## src/rtl/colnorm_sorter_if.sv

```systemverilog
// colnorm_sorter_if: handshake bundle between the column-norm
// calculator, the sorter and the sorted-QR front end.
interface colnorm_sorter_if #(
  parameter int NORM_WL = 16,
  parameter int N_COL   = 8,
  parameter int IDX_WL  = 3
);
  logic                     in_valid;
  logic                     in_ready;
  logic [N_COL*NORM_WL-1:0] colnorm;
  logic                     out_valid;
  logic                     out_ready;
  logic [N_COL*IDX_WL-1:0]  perm;
  logic [N_COL*NORM_WL-1:0] sorted_norm;
  logic                     busy;

  modport master (
    output in_valid, colnorm, out_ready,
    input  in_ready, out_valid, perm,
    input  sorted_norm, busy
  );

  modport slave (
    input  in_valid, colnorm, out_ready,
    output in_ready, out_valid, perm,
    output sorted_norm, busy
  );
endinterface

```

## src/rtl/colnorm_sorter.sv

```systemverilog
// colnorm_sorter: captures one vector of column norms and selection-
// sorts it, one minimum per cycle, into an ascending permutation.
module colnorm_sorter #(
  parameter int NORM_WL = 16,
  parameter int N_COL   = 8,
  parameter int IDX_WL  = 3
) (
  input logic             clk,
  input logic             rst_n,
  colnorm_sorter_if.slave bus
);

  typedef enum logic [1:0] {
    IDLE = 2'd0,
    SORT = 2'd1,
    DONE = 2'd2
  } state_t;

  localparam logic [IDX_WL-1:0] LAST =
    IDX_WL'(N_COL - 1);

  state_t              state;
  logic                in_ready_q;
  logic                out_valid_q;
  logic                busy_q;
  logic [IDX_WL-1:0]   count;
  logic [N_COL-1:0]    used;
  logic [NORM_WL-1:0]  norm_q [N_COL];
  logic [IDX_WL-1:0]   perm_q [N_COL];
  logic [NORM_WL-1:0]  sort_q [N_COL];

  logic [IDX_WL-1:0]   min_idx;
  logic [NORM_WL-1:0]  min_val;
  logic                found;

  // Lowest unused norm; strict '<' keeps the lowest index on ties.
  always_comb begin
    min_idx = '0;
    min_val = '1;
    found   = 1'b0;
    for (int i = 0; i < N_COL; i++) begin
      if (!used[i] &&
          (!found || norm_q[i] < min_val)) begin
        found   = 1'b1;
        min_idx = IDX_WL'(i);
        min_val = norm_q[i];
      end
    end
  end

  // Control FSM plus capture and result registers.
  always_ff @(posedge clk or negedge rst_n) begin
    if (!rst_n) begin
      state       <= IDLE;
      in_ready_q  <= 1'b1;
      out_valid_q <= 1'b0;
      busy_q      <= 1'b0;
      count       <= '0;
      used        <= '0;
      for (int i = 0; i < N_COL; i++) begin
        norm_q[i] <= '0;
        perm_q[i] <= '0;
        sort_q[i] <= '0;
      end
    end else begin
      unique case (state)
        IDLE: begin
          if (bus.in_valid) begin
            for (int i = 0; i < N_COL; i++)
              norm_q[i] <=
                bus.colnorm[i*NORM_WL +: NORM_WL];
            used       <= '0;
            count      <= '0;
            state      <= SORT;
            in_ready_q <= 1'b0;
            busy_q     <= 1'b1;
          end
        end
        SORT: begin
          perm_q[count] <= min_idx;
          sort_q[count] <= min_val;
          used[min_idx] <= 1'b1;
          count         <= count + 1'b1;
          if (count == LAST) begin
            state       <= DONE;
            out_valid_q <= 1'b1;
          end
        end
        DONE: begin
          if (bus.out_ready) begin
            state       <= IDLE;
            out_valid_q <= 1'b0;
            busy_q      <= 1'b0;
            in_ready_q  <= 1'b1;
          end
        end
        default: begin
          state       <= IDLE;
          in_ready_q  <= 1'b1;
          out_valid_q <= 1'b0;
          busy_q      <= 1'b0;
        end
      endcase
    end
  end

  assign bus.in_ready  = in_ready_q;
  assign bus.out_valid = out_valid_q;
  assign bus.busy      = busy_q;

  for (genvar k = 0; k < N_COL; k++) begin : g_pack
    assign bus.perm[k*IDX_WL +: IDX_WL] = perm_q[k];
    assign bus.sorted_norm[k*NORM_WL +: NORM_WL] =
      sort_q[k];
  end

endmodule

```

## src/flat_wrapper.sv

```systemverilog
// flat-port wrapper written by rule: the top's interface ports become plain ports
module colnorm_sorter_flat 
#(
  parameter int NORM_WL = 16,
  parameter int N_COL   = 8,
  parameter int IDX_WL  = 3
)
  (clk, rst_n, bus_in_valid, bus_colnorm, bus_out_ready, bus_in_ready, bus_out_valid, bus_perm, bus_sorted_norm, bus_busy);
  colnorm_sorter_if #(.NORM_WL(NORM_WL), .N_COL(N_COL), .IDX_WL(IDX_WL)) bus_i ();
  input logic clk;
  input logic rst_n;
  input wire logic [$bits(bus_i.in_valid)-1:0] bus_in_valid;
  input wire logic [$bits(bus_i.colnorm)-1:0] bus_colnorm;
  input wire logic [$bits(bus_i.out_ready)-1:0] bus_out_ready;
  output wire logic [$bits(bus_i.in_ready)-1:0] bus_in_ready;
  output wire logic [$bits(bus_i.out_valid)-1:0] bus_out_valid;
  output wire logic [$bits(bus_i.perm)-1:0] bus_perm;
  output wire logic [$bits(bus_i.sorted_norm)-1:0] bus_sorted_norm;
  output wire logic [$bits(bus_i.busy)-1:0] bus_busy;
  assign bus_i.in_valid = bus_in_valid;
  assign bus_i.colnorm = bus_colnorm;
  assign bus_i.out_ready = bus_out_ready;
  assign bus_in_ready = bus_i.in_ready;
  assign bus_out_valid = bus_i.out_valid;
  assign bus_perm = bus_i.perm;
  assign bus_sorted_norm = bus_i.sorted_norm;
  assign bus_busy = bus_i.busy;
  colnorm_sorter #(.NORM_WL(NORM_WL), .N_COL(N_COL), .IDX_WL(IDX_WL)) u_core (.clk(clk), .rst_n(rst_n), .bus(bus_i));
endmodule
```

## config.mk

```make
export PLATFORM = asap7
export DESIGN_NAME = colnorm_sorter_flat
export DESIGN_NICKNAME = d
export VERILOG_FILES = /design/src/rtl/colnorm_sorter_if.sv /design/src/rtl/colnorm_sorter.sv /design/src/flat_wrapper.sv
export SDC_FILE = /design/constraint.sdc
export NUM_CORES = 1
export LEC_CHECK = 0
export BUFFER_PORTS_ARGS = -buffer_cell BUFx2_ASAP7_75t_R
export CORE_AREA = 1 1 32.5 32.7
export CORNER = TC
export CTS_CLUSTER_SIZE = 8
export DETAILED_ROUTE_END_ITERATION = 16
export DIE_AREA = 0 0 33.5 33.7
export PLACE_DENSITY = 0.59
export RECOVER_POWER = 50
export SLEW_MARGIN = 20
export SYNTH_ARGS = -nofsm -noshare
export SYNTH_HDL_FRONTEND = slang
export SYNTH_SLANG_ARGS = --single-unit
```

## constraint.sdc

```tcl
# times in ps, capacitances in fF
create_clock -name clk -period 1690 [get_ports clk]
set_input_delay 84.5 -clock clk [delete_from_list [all_inputs] [get_ports clk]]
set_output_delay 84.5 -clock clk [all_outputs]
set_load 5 [all_outputs]
```

==> results.json, run 1 <==
{
  "synth_top_flop_cell": "DFFASRHQNx1",
  "finalNonFillerCells": 3421,
  "min_path_type": "primary input to register",
  "max-slew-margin-rel_pct": -70.0,
  "async_flop_share_pct": 100,
  "path_max_fanout": 64,
  "yosysUniqueCellTypes": 52,
  "m2_length_um": 4010,
  "holdCritStartpoint": "bus_colnorm[103]",
  "cp-end-kind": "register",
  "io_pins": 287,
  "r2r_slack_ps": 25,
  "drtPass1Iterations": 5,
  "port_buffers": 286,
  "layout_commonest_cell": "NAND2x1",
  "crit_slowest_cell": "DFFASRHQNx1",
  "die-area_um2": 1130,
  "drt_iter0_drc": 677,
  "fp.coreArea_um2": 993,
  "diodes": 0,
  "dp.cells": 3297,
  "numClockSinks": 296,
  "ys_ff_latch": 296,
  "place_congestion": 0.574,
  "r2r_end": "u_core.bus.sorted_norm[14]$_DFFE_PN0P_",
  "hold_viol_final": 0,
  "maxSlewViolCount": 214,
  "netlist_area_um2": 343,
  "dr_wl_m3_um": 5000,
  "chipWidth_um": 33.5,
  "viasPerCell": 7.95,
  "clock.fmax_mhz": 600,
  "final.min_clock_period_ps": 1665,
  "synth_area_leaders": "DFFASRHQNx1, AO211x2, NAND2x1",
  "mostFrequentLayoutCells": "NAND2x1, DFFASRHQNx1, TIEHIx1",
  "drtAntennaViolNets": 0,
  "syn_inst": 2572,
  "final_layout_size_suffix_gt1_share_pct": 37.5,
  "wl_m4_um": 1020,
  "grt_pass1_vias": 23133,
  "hold_end": "u_core.norm_q[23]$_DFFE_PN0P_",
  "yosysTopAreaCell": "DFFASRHQNx1",
  "grt_start_max_net_pins": 129,
  "synth_top_area_share_pct": 32.7,
  "r2r_start": "u_core.used[0]$_DFFE_PN0P_",
  "overflow": 0,
  "required_ps": 1763,
  "clock-root-buffer": "BUFx8",
  "rsz0062_at_grt": "true",
  "avgSynthCellArea_um2": 0.133,
  "grt_pass1_wl_um": 14700,
  "skew_ps": 11.2,
  "track_usage_pct": 10.5,
  "setup_viol": 0,
  "maxCapViolCount": 1,
  "path_class": "register to register",
  "clk_latency_ps": 100,
  "status": "complete, but fails checks",
  "n_fill_cell": 5027,
  "drcViolationCount": 0,
  "regArea_um2": 112,
  "clock_path_buffers": 3,
  "hpwlAfterDp_um": 7170,
  "synthToLayoutAreaGrowth_pct": 16.8,
  "worst-endpoint-arrival_ps": 1739,
  "start_util_pct": 34.6,
  "critPathLaunch": "u_core.used[0]$_DFFE_PN0P_",
  "num-nets-final": 3260,
  "ys.warnings.count": 1,
  "finalWirelength_um": 10400,
  "vias": 27201,
  "synth-seq-area-share_pct": 32.7,
  "die_h_um": 33.7,
  "h-tree-depth": 2,
  "violations": "max-capacitance violations, max-slew violations",
  "slowest_delay_ps": 70,
  "worst_hold_path.num_cells": 2,
  "rows": 117,
  "startpoint_type": "register",
  "clkTransAtPathRegs_ps": 11,
  "r2r_cells": 51,
  "finalCritPeriodShare_pct": 98.5,
  "cts_tree": "built",
  "tightest_slew_ps": 544,
  "drt-wirelength-per-cell_um": 3.04,
  "multi_input_area_um2": 203,
  "cts_buffers": 42
}
-- worst max path at each step --
stage                                               to  slack (ps)  cells past startpoint
5_1_grt        u_core.bus.sorted_norm[105]$_DFFE_PN0P_          -5                     51
2_1_floorplan  u_core.bus.sorted_norm[100]$_DFFE_PN0P_          68                     48
4_1_cts         u_core.bus.sorted_norm[57]$_DFFE_PN0P_           1                     47
3_5_place_dp   u_core.bus.sorted_norm[108]$_DFFE_PN0P_         -30                     43
3_3_place_gp   u_core.bus.sorted_norm[106]$_DFFE_PN0P_         -22                     43
6_report        u_core.bus.sorted_norm[14]$_DFFE_PN0P_          25                     51
-- routing by layer --
| layer | up-vias | share of wire, % | global-route usage [%] |
|---|---|---|---|
| M1 | 9784 | - | - |
| M6 | 0 | 0.0096 | 0 |
| M4 | 248 | 9.8 | 2.61 |
| M3 | 1843 | 48 | 21.0 |
| M2 | 15324 | 39 | 25.1 |
| M7 | - | 0 | 0 |
| M5 | 2 | 3.6 | 2.64 |
-- cells in the mapped netlist, drive strengths merged, types with 39 or more instances --
library cell / instances
AO21: 249
NOR2: 79
AND3: 46
AO211: 143
AND2: 160
OR2: 39
BUF: 218
OA21: 55
NAND2: 365
INV: 284
DFFASRHQN: 296
OA211: 188
OR3: 113
-- flip-flops by register name, summed over array words and instances (netlist names) --
signal,cells
u_core.state,2
u_core.bus.out_valid,1
u_core.bus.sorted_norm,128
u_core.bus.busy,1
u_core.used,8
u_core.bus.in_ready,1
u_core.norm_q,128
u_core.count,3
u_core.bus.perm,24
-- stage by stage --
stage,area (um^2),setup TNS (ps),util (%),worst slack (ps),hold slack (ps)
after floorplan,356,0,-,67.9,55.3
after global placement,376,-1955,37.8,-22.0,57.2
after detailed placement,376,-3531,37.8,-30.4,57.5
after CTS,392,0,39.4,1.27,0.991
after global routing,401,-155,40.3,-4.70,1.46
final,401,0,40.3,24.5,8.41
-- layout make-up --
type	count	area share (%)
Clock inverter	2	0.175
Inverter	284	3.12
Clock buffer	42	3.18
Sequential cell	296	28.0
Timing Repair Buffer	433	9.58
Tie cell	296	3.23
Multi-Input combinational cell	1775	50.6
Tap cell	293	2.13
-- worst max-delay path: cells and delay by family, from the launching register on --
family,cells,cell delay (ps)
DFF,1,70
AOI/OAI and AO/OA,29,871
and+or+nand+nor,10,324
buffers and inverters,12,336
-- what timing repair did --
item / CTS / global route
pin swaps: 4 / 96
hold endpoints to repair: 0 / 1
hold buffers: 0 / 1
resized for setup: 18 / 64
gates cloned: 7 / 13
endpoints found under the setup margin: 159 / 160
setup buffers: 10 / 48
-- cells by family (layout without fill, tap and decap cells) --
| group | Yosys count | in the layout | synth area share [%] |
|---|---|---|---|
| AOI/OAI and AO/OA | 848 | 849 | 33.4 |
| xor gates and xnor gates | 20 | 20 | 0.939 |
| adders and majority gates | 23 | 23 | 0.880 |
| buffers and inverters | 502 | 761 | 8.68 |
| DFF | 296 | 296 | 32.7 |
| other | 1 | 296 | 0.0128 |
| and+or+nand+nor | 882 | 883 | 23.3 |
Power of run 1 is left out: the tool's default activity adds up to more than one toggle a clock period on the data nets, which glitch-free logic cannot reach.
==> inputs of run 2 (changes only) <==
--- a/config.mk
+++ b/config.mk
@@ -6,6 +6,7 @@
 export NUM_CORES = 1
 export LEC_CHECK = 0
 export BUFFER_PORTS_ARGS = -buffer_cell BUFx2_ASAP7_75t_R
+export CAP_MARGIN = 20
 export CORE_AREA = 1 1 32.5 32.7
 export CORNER = TC
 export CTS_CLUSTER_SIZE = 8
@@ -13,6 +14,7 @@
 export DIE_AREA = 0 0 33.5 33.7
 export PLACE_DENSITY = 0.59
 export RECOVER_POWER = 50
+export REMOVE_ABC_BUFFERS = 1
 export SLEW_MARGIN = 20
 export SYNTH_ARGS = -nofsm -noshare
 export SYNTH_HDL_FRONTEND = slang
==> constraint.sdc (replaced) <==
# times in ps, capacitances in fF
create_clock -name clk -period 1690 [get_ports clk]
set_input_delay 338 -clock clk [delete_from_list [all_inputs] [get_ports clk]]
set_output_delay 338 -clock clk [all_outputs]
set_load 5 [all_outputs]
==> results.json, run 2 (same netlist as run 1, synthesis figures left out) <==
{
  "h-tree-depth": 2,
  "overflow": 0,
  "clock-root-buffer": "BUFx8",
  "m2_usage_pct": 24.4,
  "dr_wl_m3_um": 4720,
  "maxCapViolCount": 1,
  "m3_usage_pct": 19.2,
  "drt_iter0_drc": 714,
  "hold_viol_final": 0,
  "fp.coreArea_um2": 993,
  "path_class": "register to register",
  "clock.fmax_mhz": 600,
  "clock_path_buffers": 3,
  "grt_pass1_wl_um": 14000,
  "maxSlewViolCount": 112,
  "skew_ps": 12.8,
  "mostFrequentLayoutCells": "NAND2x1, DFFASRHQNx1, TIEHIx1",
  "cts_hold_buf": 0,
  "path_buf_inv": 13,
  "final_layout_size_suffix_gt1_share_pct": 37.5,
  "synthToLayoutAreaGrowth_pct": 16.8,
  "cts_tree": "built",
  "cpLargestDelayFamily": "compound AO/OA/AOI/OAI gates",
  "grt_pass1_vias": 23029,
  "required_ps": 1766,
  "m2_length_um": 3850,
  "die_h_um": 33.7,
  "finalWirelength_um": 9890,
  "drt-wirelength-per-cell_um": 2.88,
  "finalCritPeriodShare_pct": 98.6,
  "drcViolationCount": 0,
  "final.min_clock_period_ps": 1667,
  "worst-endpoint-arrival_ps": 1743,
  "grtUsagem4_pct": 2.38,
  "port_buffers": 286,
  "io_pins": 287,
  "drtPass1Iterations": 5,
  "viasPerCell": 7.87,
  "vias": 27012,
  "min_path_type": "register to register",
  "layout_commonest_cell": "NAND2x1",
  "busiest_layer": "M2",
  "track_usage_pct": 9.85,
  "drtAntennaViolNets": 0,
  "hpwlAfterDp_um": 6750,
  "tightest_slew_ps": 464,
  "cts_buffers": 42,
  "wl_m4_um": 1010,
  "whs_ps": 57.2,
  "place_congestion": 0.578,
  "clkTransAtPathRegs_ps": 11,
  "max-slew-margin-rel_pct": -45.1,
  "path_max_fanout": 47,
  "chipWidth_um": 33.5,
  "path_common_cell": "BUFx6f",
  "start_util_pct": 34.6,
  "cp-end-kind": "register",
  "clk_latency_ps": 102,
  "status": "complete, but fails checks",
  "num-nets-final": 3270,
  "setup_viol": 0,
  "rows": 117,
  "slowest_delay_ps": 63,
  "startpoint_type": "register",
  "n_fill_cell": 5059,
  "numClockSinks": 296,
  "violations": "max-capacitance violations, max-slew violations",
  "grt_start_max_net_pins": 129,
  "crit_slowest_cell": "DFFASRHQNx1",
  "diodes": 0,
  "die-area_um2": 1130
}
-- run 2: cell count changes in the layout (fill, tap and decap cells not counted), moves of 2 or more --
| cell | previous run | this run |
|---|---|---|
| NAND2x1 | 360 | 362 |
| BUFx4f | 5 | 0 |
| AO21x2 | 13 | 7 |
| BUFx3 | 94 | 110 |
| BUFx12f | 3 | 0 |
| NAND2x2 | 5 | 3 |
| AND2x2 | 152 | 156 |
| BUFx6f | 23 | 27 |
| AND2x4 | 8 | 4 |
| AO21x1 | 237 | 242 |
-- run 2: path summary, 6_finish.rpt --
path                                                 start                                      end  depth (start not counted)  slack [ps]
setup / recovery                u_core.used[0]$_DFFE_PN0P_  u_core.bus.sorted_norm[116]$_DFFE_PN0P_                         52          23
hold / removal             u_core.bus.perm[18]$_DFFE_PN0P_          u_core.bus.perm[18]$_DFFE_PN0P_                          1          57
setup reg to reg                u_core.used[0]$_DFFE_PN0P_  u_core.bus.sorted_norm[116]$_DFFE_PN0P_                         52          23
hold reg to reg            u_core.bus.perm[18]$_DFFE_PN0P_          u_core.bus.perm[18]$_DFFE_PN0P_                          1          57
max in group asynchronous                            rst_n            u_core.norm_q[38]$_DFFE_PN0P_                          5         769
min in group asynchronous                            rst_n   u_core.bus.sorted_norm[76]$_DFFE_PN0P_                          1         342
-- run 2: area by class of cell --
cell class              instances  area (um^2)  area share, %
well taps                     293         8.54           2.13
clock inverters                 3         1.14          0.284
tie cells                     296         12.9           3.23
clock buffers                  42         12.7           3.18
flip-flops and latches        296          112           28.0
repair buffers                443         38.6           9.64
inverters                     284         12.5           3.11
multi-input cells            1775          202           50.4
-- run 2: through the flow --
| stage | setup TNS [ps] | utilization (%) | setup WS [ps] | instances | instance area [um^2] |
|---|---|---|---|---|---|
| 2_1_floorplan | -235730 | - | -1484 | 2649 | 339 |
| 3_3_place_gp | -1208 | 38.2 | -15.9 | 3330 | 379 |
| 3_5_place_dp | -2550 | 38.2 | -24.2 | 3330 | 379 |
| 4_1_cts | 0 | 39.6 | 4.26 | 3379 | 393 |
| 5_1_grt | -81.7 | 40.4 | -3.43 | 3432 | 401 |
| 6_report | 0 | 40.4 | 23.3 | 3432 | 401 |
-- run 2: metal layers --
metal  vias up  part of all wire [%]
M1        9805                     -
M2       15283                    39
M3        1701                    48
M4         221                    10
M5           2                   3.2
M6           0                     0
M7           -                     0
-- run 2: repair_timing --
action                                  in CTS  in global routing
endpoints found under the setup margin     143                160
cloned                                       1                 10
pin swaps                                    1                 76
setup buffers                                4                 40
resized for setup                            1                 37
Power of run 2 is left out for the same reason.
==> inputs of run 3 (changes only) <==
--- a/config.mk
+++ b/config.mk
@@ -12,7 +12,6 @@
 export CTS_CLUSTER_SIZE = 8
 export DETAILED_ROUTE_END_ITERATION = 16
 export DIE_AREA = 0 0 33.5 33.7
-export PLACE_DENSITY = 0.59
 export RECOVER_POWER = 50
 export REMOVE_ABC_BUFFERS = 1
 export SLEW_MARGIN = 20
==> results.json, run 3 (same netlist as run 1, synthesis figures left out) <==
{
  "numClockSinks": 296,
  "whs_ps": 56.9,
  "layout_commonest_cell": "NAND2x1",
  "required_ps": 1765,
  "grt_pass1_wl_um": 14000,
  "tightest_slew_ps": 518,
  "slowest_delay_ps": 65,
  "violations": "max-capacitance violations, max-slew violations",
  "overflow": 0,
  "setup_viol": 0,
  "path_max_fanout": 64,
  "chipWidth_um": 33.5,
  "maxCapViolCount": 1,
  "mostFrequentLayoutCells": "NAND2x1, DFFASRHQNx1, TIEHIx1",
  "skew_ps": 12.6,
  "status": "complete, but fails checks",
  "cp-end-kind": "register",
  "grt_pass1_vias": 23137,
  "clock.fmax_mhz": 600,
  "num-nets-final": 3291,
  "startpoint_type": "register",
  "drt-wirelength-per-cell_um": 2.85,
  "clock-root-buffer": "BUFx8",
  "setup_ws_ps": 21.9,
  "clk_latency_ps": 101,
  "cts_buffers": 42,
  "path_common_cell": "BUFx3",
  "viasPerCell": 7.88,
  "track_usage_pct": 9.87,
  "h-tree-depth": 2,
  "drt_iter0_drc": 688,
  "final_layout_size_suffix_gt1_share_pct": 38.1,
  "min_path_type": "register to register",
  "synthToLayoutAreaGrowth_pct": 17.9,
  "rsz0062_at_grt": "true",
  "port_buffers": 286,
  "hold_viol_final": 0,
  "fp.coreArea_um2": 993,
  "maxSlewViolCount": 107,
  "drcViolationCount": 0,
  "final.min_clock_period_ps": 1668,
  "place_ws_ps": -23.5,
  "die-area_um2": 1130,
  "clock_path_buffers": 3,
  "finalWirelength_um": 9830,
  "hpwlAfterDp_um": 6700,
  "rows": 117,
  "vias": 27203,
  "max-slew-margin-rel_pct": -61.9,
  "dp.cells": 3312,
  "finalCritPeriodShare_pct": 98.7,
  "diodes": 0,
  "worst-endpoint-arrival_ps": 1743,
  "place_congestion": 0.576,
  "crit_slowest_cell": "DFFASRHQNx1",
  "start_util_pct": 34.6,
  "cts_hold_buf": 0,
  "finalNonFillerCells": 3452,
  "io_pins": 287,
  "drtPass1Iterations": 5,
  "path_class": "register to register",
  "grt_start_max_net_pins": 130,
  "cts_tree": "built",
  "drtAntennaViolNets": 0,
  "clkTransAtPathRegs_ps": 10,
  "die_h_um": 33.7
}
-- run 3: cell count changes in the layout (fill, tap and decap cells not counted), moves of 4 or more --
| cell | previous run | this run |
|---|---|---|
| AO21x1 | 242 | 238 |
| AO21x2 | 7 | 11 |
| BUFx24 | 3 | 7 |
| BUFx3 | 110 | 123 |
| BUFx4f | 0 | 7 |
-- run 3: worst paths after layout --
check	start	slack, ps	end	depth (start not counted)
min	u_core.bus.perm[20]$_DFFE_PN0P_	57	u_core.bus.perm[20]$_DFFE_PN0P_	1
min reg2reg	u_core.bus.perm[20]$_DFFE_PN0P_	57	u_core.bus.perm[20]$_DFFE_PN0P_	1
min in group asynchronous	rst_n	278	u_core.bus.sorted_norm[76]$_DFFE_PN0P_	1
max reg2reg	u_core.used[0]$_DFFE_PN0P_	22	u_core.bus.sorted_norm[52]$_DFFE_PN0P_	50
max	u_core.used[0]$_DFFE_PN0P_	22	u_core.bus.sorted_norm[52]$_DFFE_PN0P_	50
max in group asynchronous	rst_n	921	u_core.norm_q[83]$_DFFE_PN0P_	3
-- run 3: area by class of cell --
| class | count | area, um^2 |
|---|---|---|
| fill | 5002 | 588 |
| multi-input combinational | 1775 | 202 |
| sequential | 296 | 112 |
| timing repair buffer | 464 | 42.4 |
| tie | 296 | 12.9 |
| clock buffer | 42 | 12.7 |
| inverter | 284 | 12.5 |
| tap | 293 | 8.54 |
| clock inverter | 2 | 0.816 |
-- run 3: per-layer routing --
layer	global-route usage (%)	routed length, um	vias up	part of all wire [%]
M1	-	-	9846	-
M2	24.1	3730	15495	38
M3	19.4	4770	1660	49
M4	2.69	1060	202	11
M5	2.01	281	0	2.9
M6	0	0	0	0
M7	0	0	-	0
-- run 3: critical path, delay by kind of cell (launching register included) --
kind	cells	cell delay, ps
AOI/OAI and AO/OA	23	737
xor gates and xnor gates	2	58
buffers and inverters	12	303
DFF	1	65
and+or+nand+nor	13	415
-- run 3: timing repair --
| item | 4_1_cts | 5_1_grt |
|---|---|---|
| gates cloned | 1 | 14 |
| setup endpoints to repair | 131 | 160 |
| setup buffers | 4 | 72 |
| pin swaps | 1 | 69 |
| gates resized for setup | 6 | 62 |
-- run 3: per-stage QoR --
stage	utilization [%]	setup TNS, ps	instance area, um^2
CTS	39.5	-1.23	392
global placement	38.0	-457	377
finish	40.7	0	404
detailed placement	38.0	-1928	377
global route	40.7	-559	404
floorplan	-	-235730	339
Power of run 3 is left out for the same reason.
